`config.mk`:
```
export PLATFORM = ihp-sg13g2
export DESIGN_NAME = request_pipe_stage
export DESIGN_NICKNAME = d
export VERILOG_FILES = /design/src/rtl/request_pipe_stage_pkg.sv /design/src/rtl/req_pipe_slot.sv /design/src/rtl/request_pipe_stage.sv
export SDC_FILE = /design/constraint.sdc
export NUM_CORES = 1
export LEC_CHECK = 0
export ABC_AREA = 0
export BUFFER_PORTS_ARGS = -buffer_cell sg13g2_buf_2
export CAP_MARGIN = 20
export CORE_ASPECT_RATIO = 0.8
export CORE_UTILIZATION = 35
export DETAILED_ROUTE_END_ITERATION = 12
export GPL_ROUTABILITY_DRIVEN = 0
export PLACE_DENSITY_LB_ADDON = 0.15
export SKIP_CTS_REPAIR_TIMING = 1
export SYNTH_ARGS = -nofsm -noshare
export SYNTH_HDL_FRONTEND = slang
export SYNTH_SLANG_ARGS = --single-unit
export TNS_END_PERCENT = 1
```
`constraint.sdc`:
```
create_clock -name clk -period 1.6 [get_ports clk]
set_clock_uncertainty 0.1 [all_clocks]
set_input_delay 0.08 -clock clk [delete_from_list [all_inputs] [get_ports clk]]
set_output_delay 0.08 -clock clk [all_outputs]
set_load 0.005 [all_outputs]
```
`src/rtl/request_pipe_stage_pkg.sv`:
```
// Shared widths, depth default and saturating counter helper for request_pipe_stage.
// Supplies ADDRESS_WIDTH / ID_WIDTH fallbacks when defines.vh has not set them.
`ifndef ADDRESS_WIDTH
`define ADDRESS_WIDTH 32
`endif
`ifndef ID_WIDTH
`define ID_WIDTH 8
`endif

package request_pipe_stage_pkg;
    localparam int ADDR_W_DEFAULT     = `ADDRESS_WIDTH;
    localparam int ID_W_DEFAULT       = `ID_WIDTH;
    localparam int PIPE_DEPTH_DEFAULT = 4;
    localparam int SLOT_W             = 1 + ADDR_W_DEFAULT + ID_W_DEFAULT;
    localparam int CNT_W              = 16;
    localparam logic [CNT_W-1:0] CNT_MAX = 16'hFFFF;

    // Saturating add of a small per-cycle increment (at most 8 per cycle).
    function automatic logic [CNT_W-1:0] sat_add(input logic [CNT_W-1:0] a, input logic [3:0] b);
        logic [CNT_W:0] s;
        s = {1'b0, a} + {{(CNT_W-3){1'b0}}, b};
        return s[CNT_W] ? CNT_MAX : s[CNT_W-1:0];
    endfunction
endpackage

```
`src/rtl/req_pipe_slot.sv`:
```
// One pipeline slot: loads from upstream, empties when its beat moves on,
// and drops its post-move contents when a flush matches the id.
module req_pipe_slot
    import request_pipe_stage_pkg::*;
#(
    parameter int ADDR_W = ADDR_W_DEFAULT,
    parameter int ID_W   = ID_W_DEFAULT
) (
    input  logic              clk,
    input  logic              reset,
    input  logic              load,
    input  logic              move_out,
    input  logic              flush,
    input  logic [ID_W-1:0]   flush_id,
    input  logic [ADDR_W-1:0] src_address,
    input  logic [ID_W-1:0]   src_id,
    output logic              valid,
    output logic [ADDR_W-1:0] address,
    output logic [ID_W-1:0]   id,
    output logic              kill
);
    logic            nxt_valid;
    logic [ID_W-1:0] nxt_id;

    always_comb begin
        nxt_valid = valid;
        nxt_id    = id;
        if (load) begin
            nxt_valid = 1'b1;
            nxt_id    = src_id;
        end else if (move_out) begin
            nxt_valid = 1'b0;
        end
        kill = flush & nxt_valid & (nxt_id == flush_id);
    end

    always_ff @(posedge clk) begin
        if (reset) begin
            valid   <= 1'b0;
            address <= '0;
            id      <= '0;
        end else begin
            valid <= nxt_valid & ~kill;
            if (load) begin
                address <= src_address;
                id      <= src_id;
            end
        end
    end
endmodule

```
`src/rtl/request_pipe_stage.sv`:
```
// In-order elastic request pipeline with id-matched flush and saturating retire count.
// Optional REQ_PIPE_FLUSH_CNT_EN adds a saturating flush_count output.
module request_pipe_stage
    import request_pipe_stage_pkg::*;
#(
    parameter int DEPTH  = PIPE_DEPTH_DEFAULT,
    parameter int ADDR_W = ADDR_W_DEFAULT,
    parameter int ID_W   = ID_W_DEFAULT
) (
    input  logic              clk,
    input  logic              reset,
    input  logic [ADDR_W-1:0] in_address,
    input  logic [ID_W-1:0]   in_id,
    input  logic              in_valid,
    output logic              out_stall,
    input  logic              flush,
    input  logic [ID_W-1:0]   flush_id,
    output logic [ADDR_W-1:0] ret_address,
    output logic [ID_W-1:0]   ret_id,
    output logic              ret_valid,
    input  logic              ret_ready,
`ifdef REQ_PIPE_FLUSH_CNT_EN
    output logic [CNT_W-1:0]  flush_count,
`endif
    output logic [CNT_W-1:0]  retire_count
);
    logic [DEPTH-1:0]             valid;
    logic [DEPTH-1:0]             move;
    logic [DEPTH-1:0]             kill;
    logic [DEPTH-1:0][ADDR_W-1:0] address;
    logic [DEPTH-1:0][ID_W-1:0]   id;
    logic                         accept;

    // Walk from the head back so each slot sees whether its successor frees up.
    always_comb begin
        move = '0;
        move[DEPTH-1] = valid[DEPTH-1] & ret_ready;
        for (int k = DEPTH-2; k >= 0; k--)
            move[k] = valid[k] & (~valid[k+1] | move[k+1]);
    end

    assign out_stall = valid[0] & ~move[0];
    assign accept    = in_valid & ~out_stall;

    for (genvar k = 0; k < DEPTH; k++) begin : g_slot
        logic              load;
        logic [ADDR_W-1:0] src_address;
        logic [ID_W-1:0]   src_id;
        if (k == 0) begin : g_entry
            assign load        = accept;
            assign src_address = in_address;
            assign src_id      = in_id;
        end else begin : g_body
            assign load        = move[k-1];
            assign src_address = address[k-1];
            assign src_id      = id[k-1];
        end
        req_pipe_slot #(.ADDR_W(ADDR_W), .ID_W(ID_W)) u_slot (
            .clk(clk), .reset(reset), .load(load), .move_out(move[k]),
            .flush(flush), .flush_id(flush_id),
            .src_address(src_address), .src_id(src_id),
            .valid(valid[k]), .address(address[k]), .id(id[k]), .kill(kill[k])
        );
    end

    assign ret_valid   = valid[DEPTH-1];
    assign ret_address = address[DEPTH-1];
    assign ret_id      = id[DEPTH-1];

    always_ff @(posedge clk) begin
        if (reset)
            retire_count <= '0;
        else if (ret_valid && ret_ready)
            retire_count <= sat_add(retire_count, 4'd1);
    end

`ifdef REQ_PIPE_FLUSH_CNT_EN
    logic [3:0] kill_cnt;

    // Slot 0 kill also covers an incoming beat discarded on the flush edge.
    always_comb begin
        kill_cnt = '0;
        for (int k = 0; k < DEPTH; k++)
            kill_cnt = kill_cnt + {3'b000, kill[k]};
    end

    always_ff @(posedge clk) begin
        if (reset)
            flush_count <= '0;
        else
            flush_count <= sat_add(flush_count, kill_cnt);
    end
`endif
endmodule

```
`ihp-sg13g2_excerpts/config.mk`:
```
# Excerpt of ihp-sg13g2/config.mk
# A value set with ?= is a default, which the design's own settings replace.
export DONT_USE_CELLS += \
sg13g2_lgcp_1 \
sg13g2_sighold \
sg13g2_slgcp_1 \
sg13g2_dfrbp_2
export IO_PLACER_V ?= Metal2
export IO_PLACER_H ?= Metal3
export MIN_ROUTING_LAYER    ?= Metal2
export MAX_ROUTING_LAYER    ?= Metal5
```
`ihp-sg13g2_excerpts/tech.lef`:
```
# Excerpt of ihp-sg13g2/lef/sg13g2_tech.lef
LAYER Metal2
  TYPE ROUTING ;
  DIRECTION VERTICAL ;
  PITCH 0.48 ;
  WIDTH 0.20 ;
END Metal2
LAYER Metal3
  TYPE ROUTING ;
  DIRECTION HORIZONTAL ;
  PITCH 0.42 ;
  WIDTH 0.20 ;
END Metal3
LAYER Metal4
  TYPE ROUTING ;
  DIRECTION VERTICAL ;
  PITCH 0.48 ;
  WIDTH 0.20 ;
END Metal4
LAYER Metal5
  TYPE ROUTING ;
  DIRECTION HORIZONTAL ;
  PITCH 0.42 ;
  WIDTH 0.20 ;
END Metal5
# Excerpt of ihp-sg13g2/lef/sg13g2_stdcell.lef
SITE CoreSite
  CLASS CORE ;
  SIZE 0.48 BY 3.78 ;
END CoreSite
```
`ihp-sg13g2_excerpts/setRC.tcl`:
```
# Excerpt of ihp-sg13g2/setRC.tcl
# kohm/um and pF/um, for estimates until the routed wires are extracted.
set_layer_rc -layer Metal2 -resistance 2.53519E-03 -capacitance 1.69121E-04
set_layer_rc -layer Metal3 -resistance 1.54329E-03 -capacitance 1.82832E-04
set_layer_rc -layer Metal4 -resistance 6.31424E-04 -capacitance 1.66454E-04
set_layer_rc -layer Metal5 -resistance 6.84051E-04 -capacitance 8.57431E-05
set_wire_rc -signal -resistance 2.07259E-03 -capacitance 1.73072E-04
set_wire_rc -clock -resistance 2.48603E-03 -capacitance 1.44812E-04
```
`ihp-sg13g2_excerpts/cells.lib`:
```
/* An excerpt, not the whole library; the values are those that the flow read. It holds, for a
   selection of cell families, the type with the most total area after synthesis of the first run.
   It also covers part of the worst setup path after layout of the first run. Some of that path's
   arcs have their delay table, in full. Everything else is left out. */
/* ihp-sg13g2/lib/sg13g2_stdcell_typ_1p20V_25C.lib */
library (sg13g2_stdcell_typ_1p20V_25C) {
  delay_model : table_lookup;
  capacitive_load_unit (1,pf);
  leakage_power_unit : "1pW";
  time_unit : "1ns";
  voltage_unit : "1V";
  nom_temperature : 25;
  nom_voltage : 1.2;
  operating_conditions (sg13g2_stdcell_typ_1p20V_25C) {
    process : 1;
    temperature : 25;
    voltage : 1.2;
  }
  lu_table_template (TIMING_DELAY_7x7ds1) {
    variable_1 : input_net_transition;
    variable_2 : total_output_net_capacitance;
  }
  cell (sg13g2_a21oi_1) {
    area : 9.072;
    cell_leakage_power : 114.477;
    pin (Y) {
      direction : "output";
      function : "!((A1*A2)+B1)";
      max_capacitance : 0.3;
    }
    pin (A1) {
      direction : "input";
      capacitance : 0.00301392;
    }
    pin (A2) {
      direction : "input";
      capacitance : 0.00304949;
    }
    pin (B1) {
      direction : "input";
      capacitance : 0.00287829;
    }
  }
  cell (sg13g2_buf_2) {
    area : 9.072;
    pin (X) {
      direction : "output";
      function : "A";
      max_capacitance : 0.6;
      timing () {
        related_pin : "A";
        timing_sense : positive_unate;
        timing_type : combinational;
        cell_fall (TIMING_DELAY_7x7ds1) {
          index_1 ("0.0186, 0.0966, 0.174, 0.3294, 0.6408, 1.263, 2.5074");
          index_2 ("0.001, 0.0468, 0.078, 0.1296, 0.216, 0.36, 0.6");
          values ( \
            "0.0610477, 0.122568, 0.157706, 0.215185, 0.311077, 0.470558, 0.736255", \
            "0.0973287, 0.160149, 0.195372, 0.252816, 0.348678, 0.508213, 0.773823", \
            "0.121182, 0.185907, 0.221283, 0.278717, 0.374545, 0.533945, 0.799671", \
            "0.154834, 0.224317, 0.259635, 0.317004, 0.4127, 0.572011, 0.837483", \
            "0.200369, 0.278554, 0.314848, 0.371552, 0.466412, 0.625818, 0.890958", \
            "0.25536, 0.348347, 0.386094, 0.442896, 0.537948, 0.696205, 0.961124", \
            "0.323575, 0.436744, 0.478766, 0.539276, 0.635419, 0.794093, 1.05872" \
          );
        }
      }
    }
    pin (A) {
      direction : "input";
      capacitance : 0.00261926;
    }
  }
  cell (sg13g2_dfrbpq_1) {
    area : 48.9888;
    cell_leakage_power : 510.516;
    pin (Q) {
      direction : "output";
      function : "IQ";
      max_capacitance : 0.3;
      timing () {
        related_pin : "CLK";
        timing_sense : non_unate;
        timing_type : rising_edge;
        cell_rise (TIMING_DELAY_7x7ds1) {
          index_1 ("0.0186, 0.0966, 0.174, 0.3294, 0.6408, 1.263, 2.5074");
          index_2 ("0.001, 0.0234, 0.039, 0.0648, 0.108, 0.18, 0.3");
          values ( \
            "0.156312, 0.221556, 0.264872, 0.336742, 0.456284, 0.655461, 0.98727", \
            "0.193883, 0.259702, 0.303134, 0.374646, 0.494267, 0.693571, 1.02603", \
            "0.219552, 0.28525, 0.328671, 0.400172, 0.519756, 0.718981, 1.05283", \
            "0.258003, 0.323679, 0.367198, 0.438686, 0.558207, 0.75734, 1.0894", \
            "0.313349, 0.378983, 0.422406, 0.494019, 0.613563, 0.812697, 1.14462", \
            "0.389671, 0.455303, 0.498808, 0.570266, 0.689911, 0.889149, 1.22102", \
            "0.492522, 0.55849, 0.601935, 0.673454, 0.793027, 0.992345, 1.32417" \
          );
        }
      }
    }
    pin (CLK) {
      direction : "input";
      capacitance : 0.00276968;
    }
    pin (D) {
      direction : "input";
      capacitance : 0.00141962;
    }
    pin (RESET_B) {
      direction : "input";
      capacitance : 0.00508666;
    }
    ff (IQ,IQN) {
      clear : "RESET_B'";
      clocked_on : "CLK";
      next_state : "D";
    }
  }
  cell (sg13g2_nand2_1) {
    area : 7.2576;
    cell_leakage_power : 81.2456;
    pin (Y) {
      direction : "output";
      function : "!(A*B)";
      max_capacitance : 0.3;
    }
    pin (A) {
      direction : "input";
      capacitance : 0.00288593;
    }
    pin (B) {
      direction : "input";
      capacitance : 0.00297812;
    }
  }
  cell (sg13g2_nor3_2) {
    area : 16.3296;
    pin (Y) {
      direction : "output";
      function : "!(A+B+C)";
      max_capacitance : 0.6;
      timing () {
        related_pin : "C";
        timing_sense : negative_unate;
        timing_type : combinational;
        cell_rise (TIMING_DELAY_7x7ds1) {
          index_1 ("0.0186, 0.0966, 0.174, 0.3294, 0.6408, 1.263, 2.5074");
          index_2 ("0.001, 0.0468, 0.078, 0.1296, 0.216, 0.36, 0.6");
          values ( \
            "0.0462979, 0.253526, 0.390759, 0.617562, 0.997037, 1.62928, 2.68308", \
            "0.0695274, 0.282839, 0.420789, 0.648393, 1.02916, 1.66096, 2.71514", \
            "0.0837911, 0.313448, 0.451341, 0.678827, 1.05892, 1.69223, 2.74592", \
            "0.103388, 0.372808, 0.514885, 0.74282, 1.1224, 1.75539, 2.80949", \
            "0.131708, 0.469908, 0.631673, 0.872589, 1.25616, 1.88833, 2.94145", \
            "0.171893, 0.606864, 0.806901, 1.08925, 1.50625, 2.1514, 3.20189", \
            "0.229713, 0.794729, 1.05377, 1.40776, 1.91268, 2.63493, 3.73142" \
          );
        }
      }
    }
    pin (A) {
      direction : "input";
      capacitance : 0.00575969;
    }
    pin (B) {
      direction : "input";
      capacitance : 0.0057518;
    }
    pin (C) {
      direction : "input";
      capacitance : 0.00557185;
    }
  }
}
```
======== The excerpt's cells in the synthesized netlist of the first run ========
instances and area
  cell                           count  area of all instances (µm²)
  dfrbpq_1                       180    8818.0
  nand2_1                        293    2126.5
  a21oi_1                        164    1487.8
  buf_2                          15     136.1
  nor3_2                         1      16.3
  types not in the excerpt (28)  271    2862.9
  total                          924    15447.6

======== Cell delays on the worst setup path of the routed design of the first run ========
With extracted wires. A load is pins plus wire; the timer also models wire resistance, so a delay can differ from the table's value at that load.
start of the path
  kind .................................... register to output
  launch clock arrival .................... 0.3721 ns
arcs
  cell      pins      transitions   input wire delay (ns)  input transition (ns)  fanout  load capacitance (pF)  arc delay (ns)  output arrival (ns)
  dfrbpq_1  CLK -> Q  rise -> rise  0.0000                 0.0297                 5       0.0250                 0.2313          0.6034
  nand3b_1  C -> Y    rise -> fall  0.0001                 0.1073                 1       0.0051                 0.1139          0.7174
  buf_4     A -> X    fall -> fall  0.0000                 0.0732                 3       0.0173                 0.1000          0.8174
  buf_2     A -> X    fall -> fall  0.0004                 0.0292                 6       0.0297                 0.1045          0.9223
  nor3_2    C -> Y    fall -> rise  0.0002                 0.0573                 3       0.0260                 0.1722          1.0947
  buf_2     A -> X    rise -> rise  0.0007                 0.1944                 5       0.0248                 0.1601          1.2555
  buf_2     A -> X    rise -> rise  0.0004                 0.0646                 1       0.0070                 0.0874          1.3433
at the end point
  arrival time ............................ 1.3434 ns
  required time ........................... 1.4200 ns
  setup slack ............................. 0.0766 ns

==> results of run 1 <==
cells in the mapped netlist (2+ instances only):
cell type	count	area, µm²
a21o_1	2	25.40
a21oi_1	164	1488
a221oi_1	13	188.7
a22oi_1	5	54.24
and2_1	26	235.9
and3_1	3	38.10
and4_1	2	29.03
buf_1	45	326.6
buf_2	15	136.1
buf_8	6	141.5
dfrbpq_1	180	8818
inv_1	20	108.9
mux2_1	14	254.0
nand2_1	293	2126
nand2b_1	7	63.50
nand3_1	4	36.29
nand3b_1	3	38.10
nand4_1	9	97.98
nor2_1	21	152.4
nor2b_1	29	263.1
nor3_1	7	63.50
nor4_1	7	76.20
nor4_2	3	65.32
o21ai_1	12	108.9
xnor2_1	14	203.2
xor2_1	13	188.7
cell type report:
class | count | area (µm²)
timing repair buffer | 251 | 2517
sequential | 180 | 8818
inverter | 20 | 108.9
clock buffer | 49 | 1504
tie | 180 | 1306
clock inverter | 12 | 65.32
fill | 2622 | 23210
multi-input combinational | 655 | 5853
kinds of logic (layout without fill, tap and decap cells):
| logic type | Yosys count | after routing |
|---|---|---|
| flip-flops | 180 | 180 |
| other | 1 | 180 |
| XOR/XNOR | 27 | 27 |
| AO/OA/AOI/OAI | 196 | 196 |
| buffers and inverters | 88 | 332 |
| multiplexers | 14 | 14 |
| AND/OR/NAND/NOR | 418 | 418 |
state kept, by name, summed over array words and instances (netlist names):
signal	flops
g_slot.u_slot.valid	4
g_slot.u_slot.address	128
retire_count	16
g_slot.u_slot.id	32
where the power goes:
part,switching (mW),internal (mW)
clock network,1.45,2.99
logic,0.272,0.208
registers,0.0381,6.19
critical path, stage by stage, from the launching register on:
cell and delay [ps]:
dfrbpq_1 230, nand3b_1 110, buf_4 100, buf_2 100, nor3_2 170, buf_2 160, buf_2 90
routing by layer:
layer / global-route usage, % / part of all wire, % / vias to the layer above
Metal3: 12.76 / 50 / 47
Metal2: 14.64 / 49 / 3023
Metal1: - / - / 3855
Metal5: 0 / 0 / -
Metal4: 0.1097 / 1.2 / 0
per-stage QoR:
stage	setup TNS, ps	power (mW)	setup slack (ps)	util [%]
global route	-2.170	11.50	-1.226	46.50
detailed placement	0	6.690	91.50	41.06
finish	0	11.15	76.59	46.50
floorplan	0	6.542	240.3	-
CTS	0	11.16	44.81	44.68
global placement	0	6.689	129.8	41.06
worst paths after layout:
| kind | depth (start not counted) | endpoint | slack, ps | startpoint |
|---|---|---|---|---|
| hold / removal | 4 | g_slot[2].u_slot.valid$_SDFF_PP0_ | 40 | flush_id[4] |
| setup / recovery | 6 | out_stall | 80 | g_slot[3].u_slot.valid$_SDFF_PP0_ |
| hold reg to reg | 2 | g_slot[3].u_slot.address[19]$_SDFFE_PP0P_ | 190 | g_slot[2].u_slot.address[19]$_SDFFE_PP0P_ |
| setup reg to reg | 8 | g_slot[2].u_slot.valid$_SDFF_PP0_ | 90 | g_slot[3].u_slot.valid$_SDFF_PP0_ |
placed cells by master (no fill, tap or decap), types with 5 or more instances in the layout:
master	count
dlygate4sd3_1	47
xnor2_1	14
buf_16	16
o21ai_1	12
a21oi_1	164
a221oi_1	13
nor3_1	7
and2_1	26
nor2_1	21
xor2_1	13
tiehi	180
nand4_1	9
nand2_1	293
dfrbpq_1	180
inv_1	32
buf_8	35
nor4_1	7
a22oi_1	5
nand2b_1	7
nor2b_1	28
buf_1	81
buf_2	118
mux2_1	14
==> metrics.yaml, run 1 <==
critical_path:
  cp.required_ps: 1420
  cp-start-kind: "register"
  arrival_ps: 1340
  cp-end-kind: "primary output"
  critPathKind: "reg2out"
  path_max_fanout: 6
timing:
  finalCriticalPeriod_ps: 1523
  slew_headroom_pct: 89.02
  hold_viol_final: 0
  drv_fanout: 1
  max_freq_mhz: 656.4
  period_share_pct: 95.21
  hold_ws_ps: 36.32
  maxSlewViolCount: 0
  setup_viol: 0
  tightest_slew_ps: 275.2
finish:
  antenna_cells: 0
  num-nets-final: 1390
  layout-drive-gt1-share_pct: 13.29
  finalNonFillerCells: 1347
  finalInstanceArea_um2: 20170
  synthToLayoutAreaGrowth_pct: 30.58
synthesis:
  muxShareOfSynthArea_pct: 1.644
  synth_seq_area_share_pct: 57.08
  ys_seq_elements: 180
  syn_avg_cell_area_um2: 16.72
  syn_inst: 924
  synth-simple-area-share_pct: 21.61
  ys_warn_count: 1
  syn-cell-area_um2: 15450
  synth_compound_area_share_pct: 12.07
  synth_comb_area_leader: "simple AND/OR/NAND/NOR gates"
  synth.distinct_cells: 33
  synth_xor_area_share_pct: 2.537
  synth-main-ff-cell: "dfrbpq_1"
placement:
  portBuffers: 110
  place_area_um2: 17820
  dp_hpwl_mm: 24.15
  dp.cells: 1238
power:
  powerDensity_nw_per_um2: 552.9
  vdd_drop_max_uv: 8590
  p_leak_nw: 1547
global_route:
  grt_pass1_wl_mm: 47.95
  grt_usage_pct: 6.844
  grt_pass1_vias: 7618
  antenna_found_initial: 0
  grt_max_degree: 17
  grt_overflow: 0
drt:
  via_count: 6925
  vias_per_cell: 5.141
  first_pass_iters: 4
  drcViolationCount: 0
  dr.first_iter.drc_count: 173
  wl_metal2_mm: 15.16
  wl_metal3_mm: 15.68
  wl_per_cell_um: 23.17
  wl_metal4_um: 366
  wl_mm: 31.21
  antenna_left: 0
clock_network:
  clockBufferDepth: 3
  cts_num_sinks: 180
  root_buffer: "buf_8"
  h-tree-depth: 5
  cts_inserted_buffers: 49
  clk_pin_slew_ps: 30
  cts_tree: "done"
  clkLatencyLatePin_ps: 370
floorplan:
  nWellTaps: 0
  ios: 111
  coreArea_um2: 43390
  dieHeight_um: 222.9
  start_util_pct: 35.61
  die_area_um2: 60160
  die_w_um: 269.9
  rows: 49
flow_run:
  maxCapViolations: 0
outcome:
  violations: "max-fanout violations"
  status: "finished with violations"
min_path:
  hold_path.class: "in2reg"
No activity file was read; power rests on OpenSTA's default activity.
==> inputs of run 2 (changes only) <==
--- a/config.mk
+++ b/config.mk
@@ -6,11 +6,11 @@
 export NUM_CORES = 1
 export LEC_CHECK = 0
 export ABC_AREA = 0
-export BUFFER_PORTS_ARGS = -buffer_cell sg13g2_buf_2
 export CAP_MARGIN = 20
 export CORE_ASPECT_RATIO = 0.8
 export CORE_UTILIZATION = 35
 export DETAILED_ROUTE_END_ITERATION = 12
+export DONT_BUFFER_PORTS = 1
 export GPL_ROUTABILITY_DRIVEN = 0
 export PLACE_DENSITY_LB_ADDON = 0.15
 export SKIP_CTS_REPAIR_TIMING = 1
==> run 2 against run 1 <==
Against the previous run: the flow finishes with violations (negative hold slack, max-fanout violations); power shrank 0.74%; sequential share of layout area grew 2.1 points; cell count shrank 9.1%; utilization shrank 2.2 points; sequential power is essentially flat; global-route usage shrank 0.17 points; via count shrank 5.0%; count of clock-buffer cells in the layout is the same; die area is the same; critical path type is now reg2reg; critical endpoint is now g_slot[2].u_slot.id[4]$_SDFF_PP0_; largest cell class unchanged; highest routed layer unchanged.
==> metrics.yaml, run 2 (same netlist as run 1, synthesis figures left out) <==
outcome:
  status: "finished with violations"
  violations: "negative hold slack, max-fanout violations"
drt:
  dr.first_iter.drc_count: 193
  vias_per_cell: 5.377
  drcViolationCount: 0
  wl_per_cell_um: 25.22
  antenna_left: 0
  wl_mm: 30.87
  wl_metal2_mm: 14.74
  via_count: 6581
  first_pass_iters: 4
  wl_metal3_mm: 15.89
  wl_metal4_um: 236
placement:
  pre_cts_ws_ps: 61.09
  dp.cells: 1103
  place_area_um2: 16680
  portBuffers: 0
  dp_hpwl_mm: 22.67
global_route:
  grt_usage_pct: 6.671
  grt_pass1_vias: 7025
  grt_max_degree: 164
  grt_pass1_wl_mm: 46.02
  antenna_found_initial: 0
  grt_overflow: 0
clock_network:
  root_buffer: "buf_8"
  cts_inserted_buffers: 49
  clk_pin_slew_ps: 30
  clockBufferDepth: 3
  cts_num_sinks: 180
  cts_tree: "done"
  h-tree-depth: 5
  clkLatencyLatePin_ps: 380
floorplan:
  die_w_um: 269.9
  ios: 111
  dieHeight_um: 222.9
  rows: 49
  start_util_pct: 35.61
  coreArea_um2: 43390
  nWellTaps: 0
  die_area_um2: 60160
finish:
  layout_common_cells: "nand2_1 (293), dfrbpq_1 (180), tiehi (180), a21oi_1 (164), dlygate4sd3_1 (60)"
  fin_util_pct: 44.34
  nFillCells: 2622
  reg.largest.list: "g_slot.u_slot.address x128, g_slot.u_slot.id x32, retire_count x16"
  layout-drive-gt1-share_pct: 5.801
  num-nets-final: 1267
  finalNonFillerCells: 1224
  multiInputGateArea_um2: 5850
  largest_register_ffs: 128
  top_register: "g_slot.u_slot.address"
  synthToLayoutAreaGrowth_pct: 24.54
  finalInstanceArea_um2: 19240
  antenna_cells: 0
  final_common_cell: "nand2_1"
  regArea_um2: 8818
critical_path:
  startpoint: "g_slot[2].u_slot.valid$_SDFF_PP0_"
  critPathKind: "reg2reg"
  cp-endpoint: "g_slot[2].u_slot.id[4]$_SDFF_PP0_"
  cp-start-kind: "register"
  reg2regPathDepth: 7
  cp.required_ps: 1750
  cp-end-kind: "register"
  cp_top_family: "buffers and inverters"
  cpPeakStageDelay_ps: 380
  critPathBufInv: 3
  r2r_start: "g_slot[2].u_slot.valid$_SDFF_PP0_"
  crit_chain: "nand3b_1 > buf_2 > buf_1 > and2_1 > a21oi_1 > nor2_1 > dlygate4sd3_1"
  worst-path-stages: 7
  path_max_fanout: 8
  r2r_setup_slack_ps: 50
  reg2reg_to: "g_slot[2].u_slot.id[4]$_SDFF_PP0_"
  slowest_stage: "dlygate4sd3_1"
  arrival_ps: 1700
power:
  p_seq_share_pct: 56.3
  powerDensity_nw_per_um2: 575.5
  netSwitchingPower_mw: 1.711
  p_leak_nw: 1605
  vdd_drop_max_uv: 10170
  intPower_mw: 9.358
  power_mw: 11.07
  clock_power_share_pct: 40.2
  p_sw_share_pct: 15.46
  comb_power_share_pct: 3.5
timing:
  finalCriticalPeriod_ps: 1552
  rsz0062_at_grt: "false"
  tightest_slew_ps: 280.3
  finalSetupTns_ps: 0
  maxSlewViolCount: 0
  setup_viol: 0
  period_share_pct: 96.98
  max_freq_mhz: 644.5
  hold_viol_final: 169
  hold_ws_ps: -328.7
  drv_fanout: 2
  slew_headroom_pct: 88.82
  setup_ws_ps: 48.32
min_path:
  hold_path.class: "in2reg"
flow_run:
  maxCapViolations: 0
==> run 2: cell types whose count changed in the layout (fill, tap and decap cells not counted) <==
| cell | delta |
|---|---|
| dlygate4sd3_1 | +13 |
| buf_8 | +3 |
| buf_4 | -1 |
| buf_2 | -109 |
| nor2b_2 | -1 |
| buf_1 | -29 |
| nor2b_1 | +1 |
==> run 2: routing by layer <==
metal | part of all wire, % | up-vias | global-route usage (%)
Metal5 | 0 | - | 0
Metal4 | 0.76 | 0 | 0
Metal3 | 51 | 47 | 12.45
Metal2 | 48 | 2914 | 14.36
Metal1 | - | 3620 | -
==> run 2: worst min-delay path by stage <==
| stage | startpoint | end | slack (ps) | depth (start not counted) |
|---|---|---|---|---|
| final | reset | g_slot[3].u_slot.address[29]$_SDFFE_PP0P_ | -330 | 1 |
| after global placement | in_address[31] | g_slot[0].u_slot.address[31]$_SDFFE_PP0P_ | 90 | 2 |
| after floorplan | in_address[0] | g_slot[0].u_slot.address[0]$_SDFFE_PP0P_ | 90 | 2 |
| after global routing | reset | retire_count[15]$_SDFFE_PP0P_ | -240 | 1 |
| after detailed placement | in_address[16] | g_slot[0].u_slot.address[16]$_SDFFE_PP0P_ | 90 | 2 |
| after CTS | in_id[0] | g_slot[0].u_slot.id[0]$_SDFF_PP0_ | -310 | 2 |
==> run 2: cell type report <==
cell class	instances	share of cell area (%)
timing repair buffer	128	8.243
clock buffer	49	7.819
inverter	20	0.5659
multi-input combinational	655	30.41
sequential	180	45.84
clock inverter	12	0.3395
tie	180	6.791
==> run 2: power groups by stage <==
stage          logic, mW  registers (mW)  clock network (mW)
6_report           0.392            6.23                4.45
4_1_cts            0.293            6.23                4.53
3_3_place_gp       0.291            6.28                   0
3_5_place_dp       0.292            6.28                   0
5_1_grt            0.442            6.23                4.72
2_1_floorplan      0.277            6.27                   0
==> inputs of run 3 (changes only) <==
--- a/config.mk
+++ b/config.mk
@@ -5,7 +5,6 @@
 export SDC_FILE = /design/constraint.sdc
 export NUM_CORES = 1
 export LEC_CHECK = 0
-export ABC_AREA = 0
 export CAP_MARGIN = 20
 export CORE_ASPECT_RATIO = 0.8
 export CORE_UTILIZATION = 35
==> constraint.sdc (replaced) <==
create_clock -name clk -period 1.84 [get_ports clk]
set_clock_uncertainty 0.1 [all_clocks]
set_input_delay 0.092 -clock clk [delete_from_list [all_inputs] [get_ports clk]]
set_output_delay 0.092 -clock clk [all_outputs]
set_load 0.005 [all_outputs]
==> run 3 against run 2 <==
Against the previous run: the run ends with max-fanout violations unresolved; sequential power is 13% lower; cell count fell by 0.57%; global-route usage about the same; utilization down 0.26 points; die area stayed put; largest power group unchanged.
==> metrics.yaml, run 3 (same netlist as run 1, synthesis figures left out) <==
outcome:
  status: "finished with violations"
  violations: "max-fanout violations"
finish:
  synthToLayoutAreaGrowth_pct: 23.82
  antenna_cells: 0
  fin_util_pct: 44.09
  top_register: "g_slot.u_slot.address"
  layout_common_cells: "nand2_1 (293), dfrbpq_1 (180), tiehi (180), a21oi_1 (164), dlygate4sd3_1 (54)"
  num-nets-final: 1260
  final_common_cell: "nand2_1"
  reg.largest.list: "g_slot.u_slot.address x128, g_slot.u_slot.id x32, retire_count x16"
  largest_register_ffs: 128
  layout-drive-gt1-share_pct: 5.670
  finalInstanceArea_um2: 19130
clock_network:
  h-tree-depth: 5
  clockBufferDepth: 3
  root_buffer: "buf_8"
  cts_inserted_buffers: 49
  cts_tree: "done"
  clkLatencyLatePin_ps: 370
  cts_num_sinks: 180
  clk_pin_slew_ps: 30
timing:
  slew_headroom_pct: 85.56
  max_freq_mhz: 588.4
  period_share_pct: 92.37
  drv_fanout: 3
  tightest_slew_ps: 362.0
  maxSlewViolCount: 0
  setup_viol: 0
  finalSetupTns_ps: 0
  finalCriticalPeriod_ps: 1700
  rsz0062_at_grt: "false"
  hold_viol_final: 0
power:
  powerDensity_nw_per_um2: 505.3
  clock_power_share_pct: 40.1
  p_seq_share_pct: 56.0
  intPower_mw: 8.140
  power_mw: 9.665
  vdd_drop_max_uv: 11640
  comb_power_share_pct: 3.9
  p_sw_share_pct: 15.76
  netSwitchingPower_mw: 1.523
  p_leak_nw: 1599
critical_path:
  cp-start-kind: "register"
  critPathBufInv: 1
  cpPeakStageDelay_ps: 260
  critPathKind: "reg2reg"
  cp_top_family: "simple AND/OR/NAND/NOR gates"
  cp-end-kind: "register"
  crit_chain: "nand3b_1 > buf_1 > a221oi_1 > xor2_1 > nand4_1 > nor4_2 > a221oi_1"
  slowest_stage: "nand3b_1"
  arrival_ps: 1840
  cp.required_ps: 1980
  path_max_fanout: 5
  cp_common_cell: "a221oi_1"
drt:
  drcViolationCount: 0
  first_pass_iters: 4
  wl_mm: 30.83
  via_count: 6535
  antenna_left: 0
  vias_per_cell: 5.370
  wl_per_cell_um: 25.33
  dr.first_iter.drc_count: 214
floorplan:
  die_w_um: 269.9
  coreArea_um2: 43390
  dieHeight_um: 222.9
  rows: 49
  start_util_pct: 35.61
  nWellTaps: 0
  ios: 111
  die_area_um2: 60160
placement:
  portBuffers: 0
  dp_hpwl_mm: 22.55
  place_area_um2: 16630
global_route:
  grt_pass1_wl_mm: 45.98
  antenna_found_initial: 0
  grt_pass1_vias: 7001
  grt_usage_pct: 6.655
  grt_max_degree: 164
  grt_overflow: 0
flow_run:
  maxCapViolations: 0
min_path:
  hold_path.class: "in2reg"
run 3: cell count changes in the layout (fill, tap and decap cells not counted):
cell           previous run  this run
buf_2                     9         8
buf_1                    52        53
buf_16                   16        17
dlygate4sd3_1            60        54
buf_4                     2         3
buf_8                    38        35
run 3: path summary, 6_finish.rpt:
path                            slack (ps)                                        end  cells after the start                                      start
worst min register to register         190  g_slot[2].u_slot.address[20]$_SDFFE_PP0P_                      2  g_slot[1].u_slot.address[20]$_SDFFE_PP0P_
worst max-delay path                   140          g_slot[2].u_slot.valid$_SDFF_PP0_                      7          g_slot[3].u_slot.valid$_SDFF_PP0_
worst max register to register         140          g_slot[2].u_slot.valid$_SDFF_PP0_                      7          g_slot[3].u_slot.valid$_SDFF_PP0_
worst min-delay path                     7          g_slot[0].u_slot.valid$_SDFF_PP0_                      5                                   in_id[3]
run 3: layout make-up:
cell class / count / area, µm²
multi-input cells: 655 / 5850
tie cells: 180 / 1306
flip-flops and latches: 180 / 8818
inverters: 20 / 108.9
repair buffers: 121 / 1475
clock inverters: 12 / 65.32
fillers: 2657 / 24260
clock buffers: 49 / 1504
run 3: metal layers:
metal	up-vias	routed length (µm)	global-route usage (%)
Metal1	3595	-	-
Metal2	2882	14580	13.98
Metal3	58	15950	12.69
Metal4	0	305	0
Metal5	-	0	0
run 3: tightest hold or removal path: cells and delay by family:
| family | cells | cell delay (ps) |
|---|---|---|
| and+or+nand+nor | 3 | 180 |
| AOI/OAI and AO/OA | 2 | 140 |
run 3: metrics by stage:
stage               worst slack (ps)  hold WS (ps)  cells
floorplan                      480.3         97.76   1103
global placement               260.1         102.0   1101
detailed placement             176.4         103.4   1101
CTS                            153.6        -304.5   1162
global route                   6.029         2.684   1217
finish                         140.4         6.511   1217
run 3: power by group through the flow:
stage                     logic, mW  registers (mW)  clock network [mW]
after global routing          0.425            5.42                4.11
final                         0.377            5.41                3.87
after floorplan               0.241            5.45                   0
after CTS                     0.253            5.42                3.94
after global placement        0.251            5.46                   0
after detailed placement      0.252            5.46                   0
